$ cat src/rtl/tt_capture.sv
// Sequential truth-table extractor: sweeps x over every pattern and records f_in into tt.
// Optional TT_CAPTURE_COMPARE_EN adds exp_tt and reports match / first mismatching index.
module tt_capture #(
    parameter int N_IN   = 7,
    parameter int SETTLE = 0
) (
    input  logic                   clk,
    input  logic                   rst_n,
    input  logic                   start,
    input  logic                   f_in,
    output logic [N_IN-1:0]        x,
    output logic                   busy,
    output logic                   done,
    output logic [(1<<N_IN)-1:0]   tt,
`ifdef TT_CAPTURE_COMPARE_EN
    output logic [N_IN:0]          ones,
    input  logic [(1<<N_IN)-1:0]   exp_tt,
    output logic                   match,
    output logic [N_IN-1:0]        first_err
`else
    output logic [N_IN:0]          ones
`endif
);

    localparam int              TT_W       = 1 << N_IN;
    localparam logic [N_IN-1:0] LAST_IDX   = N_IN'(TT_W - 1);
    localparam logic [3:0]      SETTLE_END = 4'(SETTLE);

    typedef enum logic {IDLE, RUN} state_t;

    state_t          state;
    logic [N_IN-1:0] idx;
    logic [3:0]      settle_cnt;

    // Each pattern is held SETTLE+1 cycles; f_in is only looked at on the last of them.
    always_ff @(posedge clk) begin
        if (!rst_n) begin
            state      <= IDLE;
            x          <= '0;
            idx        <= '0;
            settle_cnt <= '0;
            busy       <= 1'b0;
            done       <= 1'b0;
            tt         <= '0;
            ones       <= '0;
`ifdef TT_CAPTURE_COMPARE_EN
            match      <= 1'b1;
            first_err  <= '0;
`endif
        end else begin
            done <= 1'b0;
            case (state)
                IDLE: begin
                    if (start) begin
                        state      <= RUN;
                        busy       <= 1'b1;
                        x          <= '0;
                        idx        <= '0;
                        settle_cnt <= '0;
                        tt         <= '0;
                        ones       <= '0;
`ifdef TT_CAPTURE_COMPARE_EN
                        match      <= 1'b1;
                        first_err  <= '0;
`endif
                    end
                end
                RUN: begin
                    if (settle_cnt == SETTLE_END) begin
                        tt[idx] <= f_in;
                        ones    <= ones + {{N_IN{1'b0}}, f_in};
`ifdef TT_CAPTURE_COMPARE_EN
                        // match still high means this is the first mismatch, so its index is the lowest
                        if (f_in != exp_tt[idx]) begin
                            match <= 1'b0;
                            if (match)
                                first_err <= idx;
                        end
`endif
                        if (idx == LAST_IDX) begin
                            state <= IDLE;
                            busy  <= 1'b0;
                            done  <= 1'b1;
                            x     <= '0;
                            idx   <= '0;
                        end else begin
                            idx        <= idx + 1'b1;
                            x          <= idx + 1'b1;
                            settle_cnt <= '0;
                        end
                    end else begin
                        settle_cnt <= settle_cnt + 4'd1;
                    end
                end
                default: state <= IDLE;
            endcase
        end
    end

endmodule
$ cat config.mk
export PLATFORM = ihp-sg13g2
export DESIGN_NAME = tt_capture
export DESIGN_NICKNAME = d
export VERILOG_FILES = /design/src/rtl/tt_capture.sv
export SDC_FILE = /design/constraint.sdc
export NUM_CORES = 1
export LEC_CHECK = 0
export ABC_CLOCK_PERIOD_IN_PS = 1100
export BUFFER_PORTS_ARGS = -buffer_cell sg13g2_buf_2
export CORE_MARGIN = 25
export CORE_UTILIZATION = 34
export DETAILED_ROUTE_END_ITERATION = 12
export SYNTH_ARGS = -nofsm -noshare
export SYNTH_HDL_FRONTEND = slang
export SYNTH_SLANG_ARGS = --single-unit
$ cat constraint.sdc
create_clock -name clk -period 1.1 [get_ports clk]
set_input_delay 0.33 -clock clk [delete_from_list [all_inputs] [get_ports clk]]
set_output_delay 0.33 -clock clk [all_outputs]
set_load 0.005 [all_outputs]
$ cat ihp-sg13g2_excerpts/config.mk
# From ihp-sg13g2/config.mk (excerpt)
# The design's config.mk overrides what is set with ?=.
export DONT_USE_CELLS += \
sg13g2_lgcp_1 \
sg13g2_sighold \
sg13g2_slgcp_1 \
sg13g2_dfrbp_2
export MIN_ROUTING_LAYER    ?= Metal2
export MAX_ROUTING_LAYER    ?= Metal5
$ cat ihp-sg13g2_excerpts/tech.lef
# From ihp-sg13g2/lef/sg13g2_tech.lef (excerpt)
LAYER Metal1
  TYPE ROUTING ;
  DIRECTION HORIZONTAL ;
  PITCH 0.42 ;
  WIDTH 0.16 ;
END Metal1
LAYER Metal2
  TYPE ROUTING ;
  DIRECTION VERTICAL ;
  PITCH 0.48 ;
  WIDTH 0.20 ;
END Metal2
LAYER Metal3
  TYPE ROUTING ;
  DIRECTION HORIZONTAL ;
  PITCH 0.42 ;
  WIDTH 0.20 ;
END Metal3
LAYER Metal4
  TYPE ROUTING ;
  DIRECTION VERTICAL ;
  PITCH 0.48 ;
  WIDTH 0.20 ;
END Metal4
LAYER Metal5
  TYPE ROUTING ;
  DIRECTION HORIZONTAL ;
  PITCH 0.42 ;
  WIDTH 0.20 ;
END Metal5
# From ihp-sg13g2/lef/sg13g2_stdcell.lef (excerpt)
SITE CoreSite
  CLASS CORE ;
  SIZE 0.48 BY 3.78 ;
END CoreSite
$ cat ihp-sg13g2_excerpts/setRC.tcl
# From ihp-sg13g2/setRC.tcl (excerpt)
# Resistance in kohm and capacitance in pF, per um of wire. Final timing uses extracted values instead.
set_layer_rc -layer Metal2 -resistance 2.53519E-03 -capacitance 1.69121E-04
set_layer_rc -layer Metal3 -resistance 1.54329E-03 -capacitance 1.82832E-04
set_layer_rc -layer Metal4 -resistance 6.31424E-04 -capacitance 1.66454E-04
set_layer_rc -layer Metal5 -resistance 6.84051E-04 -capacitance 8.57431E-05
set_wire_rc -signal -resistance 2.07259E-03 -capacitance 1.73072E-04
set_wire_rc -clock -resistance 2.48603E-03 -capacitance 1.44812E-04
$ cat ihp-sg13g2_excerpts/cells.lib
/* Parts of the Liberty data used for synthesis and timing (excerpt, values as in the source). It
   holds, for a selection of cell families, the type with the most instances after synthesis (run
   1). It also covers part of the worst setup path after synthesis (run 1). Delay tables are given
   for some arcs of that path. Further tables are examples, with their first few index points only.
   Other cells, attributes and tables are omitted. */
/* ihp-sg13g2/lib/sg13g2_stdcell_typ_1p20V_25C.lib */
library (sg13g2_stdcell_typ_1p20V_25C) {
  delay_model : table_lookup;
  capacitive_load_unit (1,pf);
  leakage_power_unit : "1pW";
  time_unit : "1ns";
  voltage_unit : "1V";
  nom_temperature : 25;
  nom_voltage : 1.2;
  operating_conditions (sg13g2_stdcell_typ_1p20V_25C) {
    process : 1;
    temperature : 25;
    voltage : 1.2;
  }
  power_lut_template (POWER_7x7ds1) {
    variable_1 : input_transition_time;
    variable_2 : total_output_net_capacitance;
  }
  lu_table_template (TIMING_DELAY_7x7ds1) {
    variable_1 : input_net_transition;
    variable_2 : total_output_net_capacitance;
  }
  power_lut_template (passive_POWER_7x1ds1) {
    variable_1 : input_transition_time;
  }
  cell (sg13g2_a21oi_1) {
    area : 9.072;
    cell_leakage_power : 114.477;
    pin (Y) {
      direction : "output";
      function : "!((A1*A2)+B1)";
      timing () {
        related_pin : "A2";
        timing_sense : negative_unate;
        timing_type : combinational;
        cell_rise (TIMING_DELAY_7x7ds1) {
          index_1 ("0.0186, 0.0966, 0.174, 0.3294, 0.6408, 1.263, 2.5074");
          index_2 ("0.001, 0.0234, 0.039, 0.0648, 0.108, 0.18, 0.3");
          values ( \
            "0.0549455, 0.186451, 0.276798, 0.42621, 0.675843, 1.09195, 1.7847", \
            "0.0831245, 0.219637, 0.310125, 0.459486, 0.709508, 1.12567, 1.81979", \
            "0.100136, 0.247476, 0.338835, 0.488364, 0.738427, 1.15533, 1.84734", \
            "0.12236, 0.296557, 0.393826, 0.546295, 0.796906, 1.21322, 1.90683", \
            "0.149599, 0.375366, 0.487611, 0.654506, 0.914106, 1.33362, 2.02739", \
            "0.180584, 0.486707, 0.627909, 0.826543, 1.11728, 1.56075, 2.26428", \
            "0.221985, 0.635455, 0.826465, 1.08257, 1.43728, 1.94731, 2.70578" \
          );
        }
      }
    }
    pin (A1) {
      direction : "input";
      capacitance : 0.00301392;
    }
    pin (A2) {
      direction : "input";
      capacitance : 0.00304949;
    }
    pin (B1) {
      direction : "input";
      capacitance : 0.00287829;
    }
  }
  cell (sg13g2_buf_2) {
    area : 9.072;
    pin (X) {
      direction : "output";
      function : "A";
      timing () {
        related_pin : "A";
        timing_sense : positive_unate;
        timing_type : combinational;
        cell_rise (TIMING_DELAY_7x7ds1) {
          index_1 ("0.0186, 0.0966, 0.174, 0.3294, 0.6408, 1.263, 2.5074");
          index_2 ("0.001, 0.0468, 0.078, 0.1296, 0.216, 0.36, 0.6");
          values ( \
            "0.0560683, 0.126202, 0.169967, 0.241918, 0.362315, 0.562233, 0.895548", \
            "0.0935084, 0.164723, 0.20844, 0.280341, 0.400506, 0.601202, 0.934418", \
            "0.117733, 0.190429, 0.234213, 0.306203, 0.42641, 0.626761, 0.960431", \
            "0.152792, 0.229717, 0.272788, 0.344359, 0.46425, 0.664215, 0.997503", \
            "0.200937, 0.287749, 0.330368, 0.401223, 0.520785, 0.719891, 1.05289", \
            "0.26609, 0.368462, 0.411913, 0.48229, 0.601108, 0.800279, 1.13212", \
            "0.354724, 0.48041, 0.528316, 0.600564, 0.719995, 0.917843, 1.24889" \
          );
        }
      }
    }
    pin (A) {
      direction : "input";
      capacitance : 0.00261926;
    }
  }
  cell (sg13g2_dfrbpq_1) {
    area : 48.9888;
    cell_leakage_power : 510.516;
    pin (Q) {
      direction : "output";
      function : "IQ";
    }
    pin (CLK) {
      direction : "input";
      capacitance : 0.00276968;
      internal_power () {
        rise_power (passive_POWER_7x1ds1) {
          index_1 ("0.0186, 0.0966, 0.174");
          values ( \
            "0.0110468, 0.0106605, 0.0106869" \
          );
        }
      }
    }
    pin (D) {
      direction : "input";
      capacitance : 0.00141962;
    }
    pin (RESET_B) {
      direction : "input";
      capacitance : 0.00508666;
    }
    ff (IQ,IQN) {
      clear : "RESET_B'";
      clocked_on : "CLK";
      next_state : "D";
    }
  }
  cell (sg13g2_nand2_1) {
    area : 7.2576;
    cell_leakage_power : 81.2456;
    pin (Y) {
      direction : "output";
      function : "!(A*B)";
      internal_power () {
        related_pin : "B";
        rise_power (POWER_7x7ds1) {
          index_1 ("0.0186, 0.0966");
          index_2 ("0.001, 0.0234");
          values ( \
            "0.00191815, 0.00206323", \
            "0.00176814, 0.00192937" \
          );
        }
      }
    }
    pin (A) {
      direction : "input";
      capacitance : 0.00288593;
    }
    pin (B) {
      direction : "input";
      capacitance : 0.00297812;
    }
  }
}
Word-level counts from Yosys, hierarchy flattened
Cells that the tools add are included.
{ "classes": {"reduce_logical": 6, "n_bitwise": 1, "magnitude_cmp": 2, "add_sub_neg": 3, "n_eq_ne": 5, "div_mod_pow": 0, "shifts": 0, "n_mul": 0, "n_mux": 26} }
{ "ops": {"columns": ["operator", "n"], "rows": [
  ["$mux 128", 2],
  ["$pmux 128 s2", 1],
  ["$bwmux 128", 1],
  ["$mux 7", 3],
  ["$mux 8", 2],
  ["$pmux 8 s2", 1],
  ["$pmux 7 s2", 1],
  ["$mux 4", 3],
  ["$add 8x1->8", 1],
  ["$lt 7x8->1 const B", 1],
  ["$mux 1", 8],
  ["$pmux 4 s2", 1],
  ["$add 7x1->7 const B", 1],
  ["$demux 1 s7", 1],
  ["$eq 7x7->1 const B", 1],
  ["$ge 7x1->1 const B", 1],
  ["$reduce_and 3->1", 2],
  ["$add 4x1->4 const B", 1],
  ["$logic_not 4->1", 1],
  ["$ne 2x1->1 const B", 2],
  ["$pmux 1 s2", 2],
  ["$reduce_and 2->1", 2],
  ["$ne 3x3->1 const B", 1],
  ["$ne 2x2->1 const B", 1],
  ["other kinds (2)", 2]
]} }
{ "word_totals": {"ram_bits": 0, "wordCells": 50, "latch_bits": 0, "register_bits": 150, "n_memories": 0, "mem_bits_ro": 0} }

Logic depth before layout (Yosys ltp)
Gate-level depths: netlist (run 1).
{ "depth": {"ltp_word": 7, "mapped_depth": 8, "depth_no_buf": 4} }

Least setup slack after synthesis (run 1)
Ideal clock, no wire load.
{ "synth_path": {"path_kind": "in2reg", "startpoint": "in f_in", "endpoint": "reg ones[5]", "setup_slack_ps": -13, "arrival_time_ps": 987, "setup_time_ps": 126, "path_stages": 6, "cell_sequence": "buf_2 > and3_1 > buf_2 > nand4_1 > or3_1 > a21oi_1"} }
{ "synth_via": {"elab_chain_len": 3} }
{ "synth_lines": {"columns": ["item", "line", "text"], "rows": [
  ["start, declared", "10", "input logic f_in,"],
  ["$add 8x1->8", "71", "ones <= ones + {{N_IN{1'b0}}, f_in};"],
  ["$mux 8", "69", "if (settle_cnt == SETTLE_END) begin"],
  ["$pmux 8 s2", "52", "case (state)"],
  ["end signal, assigned", "71", null],
  ["end, declared", "21", "output logic [N_IN:0] ones"]
]} }
No other way between the ends. The select of a mux whose other input is x is not followed.
A chain may end at the register's enable or synchronous reset.

Worst setup path after layout (run 1)
{ "layout_path": {"startpoint": "reg idx[2]", "endpoint": "reg tt[61]"} }
{ "layout_via": {"elab_chain_len": 7, "word_cells_on_any_way": 8, "classes_between": "2 x order compare; 5 x mux; 1 x reduce/logical"} }
{ "layout_lines": {"columns": ["item", "line", "text"], "rows": [
  ["start, declared", "32", "logic [N_IN-1:0] idx;"],
  ["start signal, assigned", "87", "idx <= idx + 1'b1;"],
  ["$lt 7x8->1 (implied by the code) / $ge 7x1->1 (equally long branches)", "70", "tt[idx] <= f_in;"],
  ["$logic_and 1x1->1 (implied by the code)", "70", null],
  ["$mux 1 (implied by the code)", "70", null],
  ["$demux 1 s7 *", "70", null],
  ["$bwmux 128 *", "70", null],
  ["$mux 128 *", "69", null],
  ["$pmux 128 s2 *", "52", null],
  ["end signal, assigned by index", "70", null],
  ["end, declared", "14", "output logic [(1<<N_IN)-1:0] tt,"]
]} }
Every way passes the cells marked *; elsewhere a longest branch is shown, timed or not. The select of a mux whose other input is x is not followed.

Use of the excerpt's cells after synthesis (run 1)
{ "synth_cell_usage": {"columns": ["lib_cell", "n", "total_area_um2"], "rows": [
  ["nand2_1", 232, 1683.8],
  ["dfrbpq_1", 150, 7348.3],
  ["a21oi_1", 136, 1233.8],
  ["buf_2", 36, 326.6],
  ["types not in the excerpt (28)", 462, 5811.5],
  ["all cells", 1016, 16404.0]
]} }

Cell delays on the worst setup path before layout (run 1)
Ideal clock, no wire load.
{ "synth_launch": {"path_kind": "in2reg", "input_arrival_ns": 0.3300} }
{ "synth_path_arcs": {"columns": ["lib_cell", "pins", "edges", "input_transition_ns", "load_pF", "cell_delay_ns"], "rows": [
  ["buf_2", "A -> X", "rise -> rise", 0.0000, 0.0293, 0.0903],
  ["and3_1", "C -> X", "rise -> rise", 0.0696, 0.0027, 0.1276],
  ["buf_2", "A -> X", "rise -> rise", 0.0322, 0.0212, 0.0936],
  ["nand4_1", "D -> Y", "rise -> fall", 0.0546, 0.0055, 0.1306],
  ["or3_1", "C -> X", "fall -> fall", 0.1069, 0.0030, 0.1511],
  ["a21oi_1", "A2 -> Y", "fall -> rise", 0.0352, 0.0014, 0.0634]
]} }
{ "synth_capture": {"arrival_time_ns": 0.9866, "required_ns": 0.9739, "setup_slack_ns": -0.0128} }

==> results of run 1 <==
[cell type report]
| cell class | count | area, um2 | area share |
|---|---|---|---|
| clock buffers | 49 | 1504 | 0.06003 |
| clock inverters | 10 | 54.43 | 0.002173 |
| inverters | 6 | 32.66 | 0.001304 |
| multi-input cells | 738 | 8678 | 0.3464 |
| flip-flops and latches | 150 | 7390 | 0.2950 |
| tie cells | 150 | 1089 | 0.04345 |
| repair buffers | 449 | 6307 | 0.2517 |
[synth_stat cells, types with 3 or more instances]
master | n | share of area
nand2_1 | 232 | 0.10
dfrbpq_1 | 150 | 0.45
a21oi_1 | 136 | 0.075
mux2_1 | 125 | 0.14
nor3_1 | 49 | 0.027
buf_1 | 46 | 0.020
buf_2 | 36 | 0.020
nand3_1 | 36 | 0.020
nor4_1 | 27 | 0.018
buf_4 | 24 | 0.021
nand4_1 | 24 | 0.016
nor2_1 | 21 | 0.0093
o21ai_1 | 19 | 0.011
and2_1 | 17 | 0.0094
buf_8 | 14 | 0.020
nand3b_1 | 8 | 0.0062
or3_1 | 8 | 0.0062
inv_1 | 6 | 0.0020
nand2b_1 | 6 | 0.0033
nor2b_1 | 6 | 0.0033
nor2_2 | 4 | 0.0027
nor3_2 | 4 | 0.0040
and3_1 | 3 | 0.0023
and4_1 | 3 | 0.0027
[per-stage QoR]
step | setup WS (ns) | TNS (ns) | instance area, um2
2_1_floorplan | 0.007419 | 0 | 17490
3_3_place_gp | -0.1204 | -9.992 | 20310
3_5_place_dp | -0.5906 | -22.18 | 20320
4_1_cts | -0.05500 | -2.465 | 23550
5_1_grt | -0.1658 | -9.385 | 25060
6_report | -0.09197 | -5.990 | 25060
[cells by family (layout without fill, tap and decap cells)]
logic type             Yosys count  in the layout  synth area share
other                            1            150         0.0004424
AO/OA/AOI/OAI                  157            157           0.08727
AND/OR/NAND/NOR                456            456            0.2397
buffers and inverters          127            514           0.08638
multiplexers                   125            125            0.1383
flip-flops                     150            150            0.4480
[critical path: cells and delay by family, from the launching register on]
kind                   cells  cell delay, ns
buffers and inverters      3            0.34
flip-flops                 1            0.21
multiplexers               1            0.19
AO/OA/AOI/OAI              1            0.07
AND/OR/NAND/NOR            2            0.24
[where the power goes]
group	total [mW]	internal, mW	switching [mW]
combinational	1.03	0.514	0.519
sequential	7.42	7.41	0.0113
clock	6.37	4.34	2.03
total	14.8	12.3	2.56
[metal layers]
metal	up-vias	routed length, um	GRT usage
Metal5	-	1	0
Metal4	2	1327	0.0002956
Metal3	193	19650	0.1265
Metal2	4092	24460	0.1921
Metal1	4541	-	-
[worst max path at each step]
| stage | startpoint | to | slack, ns | cells past startpoint |
|---|---|---|---|---|
| after floorplan | idx[1]$_SDFFE_PN0P_ | tt[35]$_SDFFE_PN0P_ | 0.007 | 7 |
| after global placement | idx[1]$_SDFFE_PN0P_ | tt[110]$_SDFFE_PN0P_ | -0.12 | 6 |
| after detailed placement | start | tt[11]$_SDFFE_PN0P_ | -0.59 | 10 |
| after CTS | idx[3]$_SDFFE_PN0P_ | x[3] | -0.05 | 3 |
| after global routing | settle_cnt[0]$_SDFFE_PN0P_ | busy$_SDFFE_PN0P_ | -0.17 | 8 |
| final | idx[2]$_SDFFE_PN0P_ | tt[61]$_SDFFE_PN0P_ | -0.09 | 7 |
[what timing repair did]
item                                    in CTS  in global routing
endpoints found under the hold margin        0                  0
gates resized for setup                    187                163
endpoints found under the setup margin     138                163
pin swaps                                   73                 90
setup buffers                               32                 28
[state kept, by name, indices dropped and copies added, names as in the netlist]
signal / cells
tt: 128
idx: 7
ones: 8
busy: 1
settle_cnt: 4
state: 1
done: 1
==> out/summary.log, run 1 <==
qor: logic_synthesis.synth.yosys.seq_area_share 0.4480
qor: detailed_routing.firstDrtPassIters 5
qor: die.die-height 269.7 um
qor: cells_and_area.layout.filler_cells 2523
qor: worst_hold_path.holdCritPathClass input pin to flip-flop
qor: run_status.failed_checks fanout limit, setup timing
qor: power_and_ir_drop.leakage_dissipation 1605 nW
qor: worst_setup_path.maximum_fanout_count_along_the_critical_path 4
qor: global_routing.vias_in_the_first_global_route 8958
qor: global_routing.grt_overflow_total 0
qor: power_and_ir_drop.total_power 14.82 mW
qor: cts.clkLatencyLatePin 0.38 ns
qor: worst_setup_path.worstSetupEndpointType flip-flop
qor: detailed_routing.drc 0
qor: die.core_area 47160 um2
qor: cts.htree_levels 5
qor: logic_synthesis.synth_top_flop_cell dfrbpq_1
qor: timing.finalSetupViolations 134
qor: cells_and_area.nets 1548
qor: timing.min_period_over_period 1.084
qor: logic_synthesis.postSynthRegisterBits 150
qor: worst_setup_path.r2r_slack -0.09 ns
qor: timing.finalHoldViolations 0
qor: worst_setup_path.cp_data_required_time 1.33 ns
qor: global_routing.antenna_violations_before_repair 0
qor: cts.clock_sinks 150
qor: worst_setup_path.r2r-end tt[61]$_SDFFE_PN0P_
qor: global_routing.grt_first_pass_wirelength 65280 um
qor: timing.worst-slew-pin-transition 0.2583 ns
qor: worst_setup_path.top_cell_by_count_worst_path buf_1
qor: timing.drv_fanout 1
qor: worst_setup_path.worstPathCellList buf_2, nand3b_1, buf_1, buf_1, nor3_2, mux2_1, a21oi_2
qor: worst_setup_path.cp_slowest_cell dfrbpq_2
qor: placed_design.detailedPlacementHpwl 33090 um
qor: timing.timing.final.crit_period 1.192 ns
qor: placed_design.placed_cell_count 1439
qor: power_and_ir_drop.p_per_area 591.5 nW/um2
qor: detailed_routing.wirelength 45440 um
qor: die.top_level_ports 149
qor: timing.postLayoutSetupSlackWorst -0.09197 ns
qor: timing.clock.fmax 0.8389 GHz
qor: logic_synthesis.yosys_warnings 1
qor: timing.grt_setup_unrepaired true
qor: worst_hold_path.hold_path_end tt[63]$_SDFFE_PN0P_
qor: cells_and_area.layout.cells.most_common nand2_1
qor: worst_hold_path.min_delay_path_depth 3
qor: timing.finalMaxSlewViolations 0
qor: cells_and_area.drive_gt1_frac 0.3795
qor: die.die_width 269.7 um
qor: logic_synthesis.syn-instance-count 1016
qor: logic_synthesis.syn_avg_cell_area 16.15 um2
qor: placed_design.numPortBuffers 148
qor: global_routing.pin_count_of_the_biggest_net_entering_global_routing 17
qor: detailed_routing.vias 8828
qor: logic_synthesis.netlist_area 16400 um2
qor: cells_and_area.area_growth 52.74%
qor: cells_and_area.final_cell_count_without_fillers 1552
qor: worst_setup_path.crit_type flip-flop to flip-flop
qor: worst_setup_path.slowest_delay 0.21 ns
qor: worst_setup_path.reg2reg_depth 7
qor: power_and_ir_drop.vdd_ir_drop_max 0.01905 V
qor: cells_and_area.finalCoreUtilization 0.5313
qor: die.rows 57
qor: run_status.outcome complete, but fails checks
qor: run.max_cap_viol_count 0
qor: placed_design.routability_congestion 0.5318
qor: cts.cts_buffers 49
qor: die.floorplan.die_area 72710 um2
qor: worst_setup_path.worst_setup_start_kind flip-flop
qor: timing.worst_setup_skew_after_layout 0.01916 ns
qor: worst_hold_path.hp_start rst_n
qor: cts.cell_at_the_root_of_the_clock_tree buf_8
qor: detailed_routing.via_per_inst 5.688
qor: die.initial_util 0.3478
qor: cts.tritoncts_clock_tree done
qor: detailed_routing.route.detailed.wl_per_inst 29.28 um
qor: cells_and_area.layout_common_cells nand2_1 (229), buf_2 (194), tiehi (150)
qor: worst_setup_path.worstPathArrival 1.43 ns
qor: detailed_routing.dr.first_iter.drc_count 547
qor: logic_synthesis.synth_cell_types 32
qor: cts.clkTransAtPathRegs 0.03 ns
qor: cts.max-clock-path-buffers 3
qor: cts.hold_buffer_count_at_cts 0
qor: timing.worst_hold_margin 0.1993 ns
qor: worst_setup_path.critical_path.reg2reg.startpoint idx[2]$_SDFFE_PN0P_
qor: global_routing.grt_util_all_layers 0.07809
qor: detailed_routing.drtAntennaViolNets 0
qor: timing.slew_headroom 0.8970
qor: cells_and_area.diodes 0
qor: die.well_tap_count 0
(Power assumes the default switching activity.)
==> inputs of run 2 (changes only) <==
- CORE_UTILIZATION: 34 -> 35
- PLACE_DENSITY: unset -> 0.63
==> out/summary.log, run 2 (synthesized netlist as in run 1, its figures left out) <==
qor: die.die-height 266.5 um [-1.2%]
qor: cells_and_area.final_area 23690 um2 [-5.4%]
qor: timing.finalHoldViolations 0 [unchanged]
qor: detailed_routing.dr.first_iter.drc_count 456 [-17%]
qor: detailed_routing.metal4_length 830 um [-37%]
qor: worst_setup_path.r2r_slack -0.09 ns [about the same]
qor: worst_setup_path.r2r-end tt[88]$_SDFFE_PN0P_
qor: placed_design.placedInstanceArea 20040 um2 [-1.4%]
qor: worst_setup_path.worst_setup_start_kind flip-flop
qor: worst_hold_path.hp_start rst_n
qor: power_and_ir_drop.vdd_ir_drop_max 0.02055 V [+7.9%]
qor: timing.grt_setup_unrepaired true
qor: die.die_width 266.5 um [-1.2%]
qor: worst_setup_path.cp_data_required_time 1.35 ns [+0.02 ns]
qor: cts.cell_at_the_root_of_the_clock_tree buf_8
qor: worst_setup_path.worstSetupEndpointType flip-flop
qor: power_and_ir_drop.p_per_area 614.4 nW/um2 [+3.9%]
qor: die.rows 56 [-1.8%]
qor: timing.finalMaxSlewViolations 0 [unchanged]
qor: global_routing.top_usage_layer Metal2
qor: global_routing.grt_util_all_layers 0.07551 [-0.002581]
qor: global_routing.grt.metal4_usage 0 [-0.0002956]
qor: cells_and_area.regMostFlops tt
qor: detailed_routing.via_per_inst 5.594 [-1.7%]
qor: run_status.failed_checks fanout limit, setup timing
qor: die.floorplan.die_area 71020 um2 [-2.3%]
qor: worst_setup_path.slowest_delay 0.19 ns [-0.02 ns]
qor: global_routing.grt_overflow_total 0 [unchanged]
qor: detailed_routing.route.detailed.wl_per_inst 27.78 um [-5.1%]
qor: timing.clock.fmax 0.8380 GHz [-0.12%]
qor: timing.worst_setup_skew_after_layout 0.007881 ns [-0.01128 ns]
qor: detailed_routing.routed-wl-metal3 18980 um [-3.4%]
qor: detailed_routing.vias 8519 [-3.5%]
qor: worst_setup_path.reg2reg_depth 8 [+1]
qor: cells_and_area.layout.cells.most_common nand2_1
qor: cts.htree_levels 5 [unchanged]
qor: timing.postLayoutSetupSlackWorst -0.09335 ns [-0.001378 ns]
qor: timing.slew_headroom 0.9003 [+0.003280]
qor: worst_setup_path.maximum_fanout_count_along_the_critical_path 7 [+3]
qor: worst_setup_path.worstPathCellList buf_1, nor3_2, nand3_1, buf_8, buf_8, buf_4, mux2_1, a21oi_2
qor: die.top_level_ports 149 [unchanged]
qor: cells_and_area.diodes 0 [unchanged]
qor: placed_design.dpl_worst_slack -0.1478 ns [+0.4427 ns]
qor: cells_and_area.finalCoreUtilization 0.5182 [-0.01306]
qor: global_routing.pin_count_of_the_biggest_net_entering_global_routing 17 [unchanged]
qor: cells_and_area.layout_common_cells nand2_1 (231), buf_2 (191), tiehi (150)
qor: cells_and_area.nets 1519 [-1.9%]
qor: timing.timing.final.crit_period 1.193 ns [+0.001378 ns]
qor: worst_setup_path.worstPathArrival 1.44 ns [about the same]
qor: die.initial_util 0.3588 [+0.01093]
qor: global_routing.vias_in_the_first_global_route 8667 [-3.2%]
qor: cells_and_area.largest_reg_flops 128 [unchanged]
qor: global_routing.grt.metal2_usage 0.1828 [-0.009321]
qor: timing.finalSetupViolations 134 [unchanged]
qor: cells_and_area.drive_gt1_frac 0.3362 [-0.04333]
qor: worst_hold_path.hold_path_end tt[63]$_SDFFE_PN0P_
qor: timing.drv_fanout 1 [unchanged]
qor: detailed_routing.metal2_length 22500 um [-8.0%]
qor: placed_design.placed_cell_count 1432 [-0.49%]
qor: global_routing.grtUsagemetal3 0.1248 [-0.001619]
qor: detailed_routing.wirelength 42310 um [-6.9%]
qor: timing.worst-slew-pin-transition 0.2501 ns [-0.008224 ns]
qor: power_and_ir_drop.total_power 14.56 mW [-1.8%]
qor: placed_design.routability_congestion 0.5211 [-2.0%]
qor: cts.tritoncts_clock_tree done
qor: cells_and_area.area_growth 44.44%
qor: detailed_routing.drtAntennaViolNets 0 [unchanged]
qor: die.well_tap_count 0 [unchanged]
qor: global_routing.antenna_violations_before_repair 0 [unchanged]
qor: cts.max-clock-path-buffers 3 [unchanged]
qor: timing.final.setup.tns -7.534 ns [-1.544 ns]
qor: placed_design.numPortBuffers 148 [unchanged]
qor: cts.clkLatencyLatePin 0.37 ns [about the same]
qor: cells_and_area.layout.filler_cells 2582 [+2.3%]
qor: cells_and_area.layout_top_registers tt x128, ones x8, idx x7
qor: die.core_area 45720 um2 [-3.0%]
qor: placed_design.detailedPlacementHpwl 32470 um [-1.9%]
qor: worst_setup_path.crit_type flip-flop to flip-flop
qor: worst_setup_path.top_cell_by_count_worst_path buf_8
qor: cts.clock_sinks 150 [unchanged]
qor: cts.clkTransAtPathRegs 0.03 ns [about the same]
qor: worst_setup_path.cp_slowest_cell dfrbpq_2
qor: worst_setup_path.setup.worst_path.start settle_cnt[3]$_SDFFE_PN0P_
qor: power_and_ir_drop.leakage_dissipation 1550 nW [-3.4%]
qor: cts.cts_buffers 49 [unchanged]
qor: run.max_cap_viol_count 0 [unchanged]
qor: worst_hold_path.min_delay_path_depth 3 [unchanged]
qor: detailed_routing.drc 0 [unchanged]
qor: run_status.outcome complete, but fails checks
qor: detailed_routing.firstDrtPassIters 4 [-1]
qor: worst_setup_path.critical_path.reg2reg.startpoint settle_cnt[3]$_SDFFE_PN0P_
qor: cells_and_area.final_cell_count_without_fillers 1523 [-1.9%]
qor: global_routing.grt_first_pass_wirelength 62310 um [-4.6%]
qor: worst_hold_path.holdCritPathClass input pin to flip-flop
qor: timing.worst_hold_margin 0.1725 ns [-0.02674 ns]
qor: timing.min_period_over_period 1.085 [+0.001253]
## run 2: changes by cell type in the layout (fill, tap and decap cells not counted), sizes merged
cell  change
buf      -29
## run 2: worst max path at each step
stage	end	depth (start not counted)
CTS	tt[74]$_SDFFE_PN0P_	5
floorplan	tt[35]$_SDFFE_PN0P_	7
global route	tt[68]$_SDFFE_PN0P_	6
finish	tt[88]$_SDFFE_PN0P_	8
detailed placement	tt[41]$_SDFFE_PN0P_	7
global placement	tt[108]$_SDFFE_PN0P_	8
## run 2: where the power goes
group / switching, mW / internal [mW]
clock network: 1.98 / 4.34
registers: 0.0118 / 7.41
logic: 0.457 / 0.359
## run 2: cell type report
class / count / area [um2] / share of cell area
sequential: 150 / 7372 / 0.3111
tie: 150 / 1089 / 0.04595
clock inverter: 10 / 54.43 / 0.002297
multi-input combinational: 738 / 8422 / 0.3555
timing repair buffer: 420 / 5220 / 0.2203
clock buffer: 49 / 1504 / 0.06348
inverter: 6 / 32.66 / 0.001378
## run 2: timing repair
| item | 4_1_cts | 5_1_grt |
|---|---|---|
| hold endpoints to repair | 0 | 0 |
| pin swaps | 59 | 33 |
| gates resized for setup | 140 | 116 |
| hold buffers | 0 | 0 |
| endpoints found under the setup margin | 146 | 158 |
| setup buffers | 15 | 22 |
## run 2: metal layers
metal | share of wire | up-vias
Metal1 | - | 4472
Metal2 | 0.53 | 3914
Metal3 | 0.45 | 131
Metal4 | 0.020 | 2
Metal5 | 0.000071 | -
## run 2: worst max-delay path: cells and delay by family, from the launching register on
kind,cells,cell delay [ns]
simple gates,2,0.26
flops,1,0.19
buf+inv,4,0.40
compound gates,1,0.07
mux,1,0.13
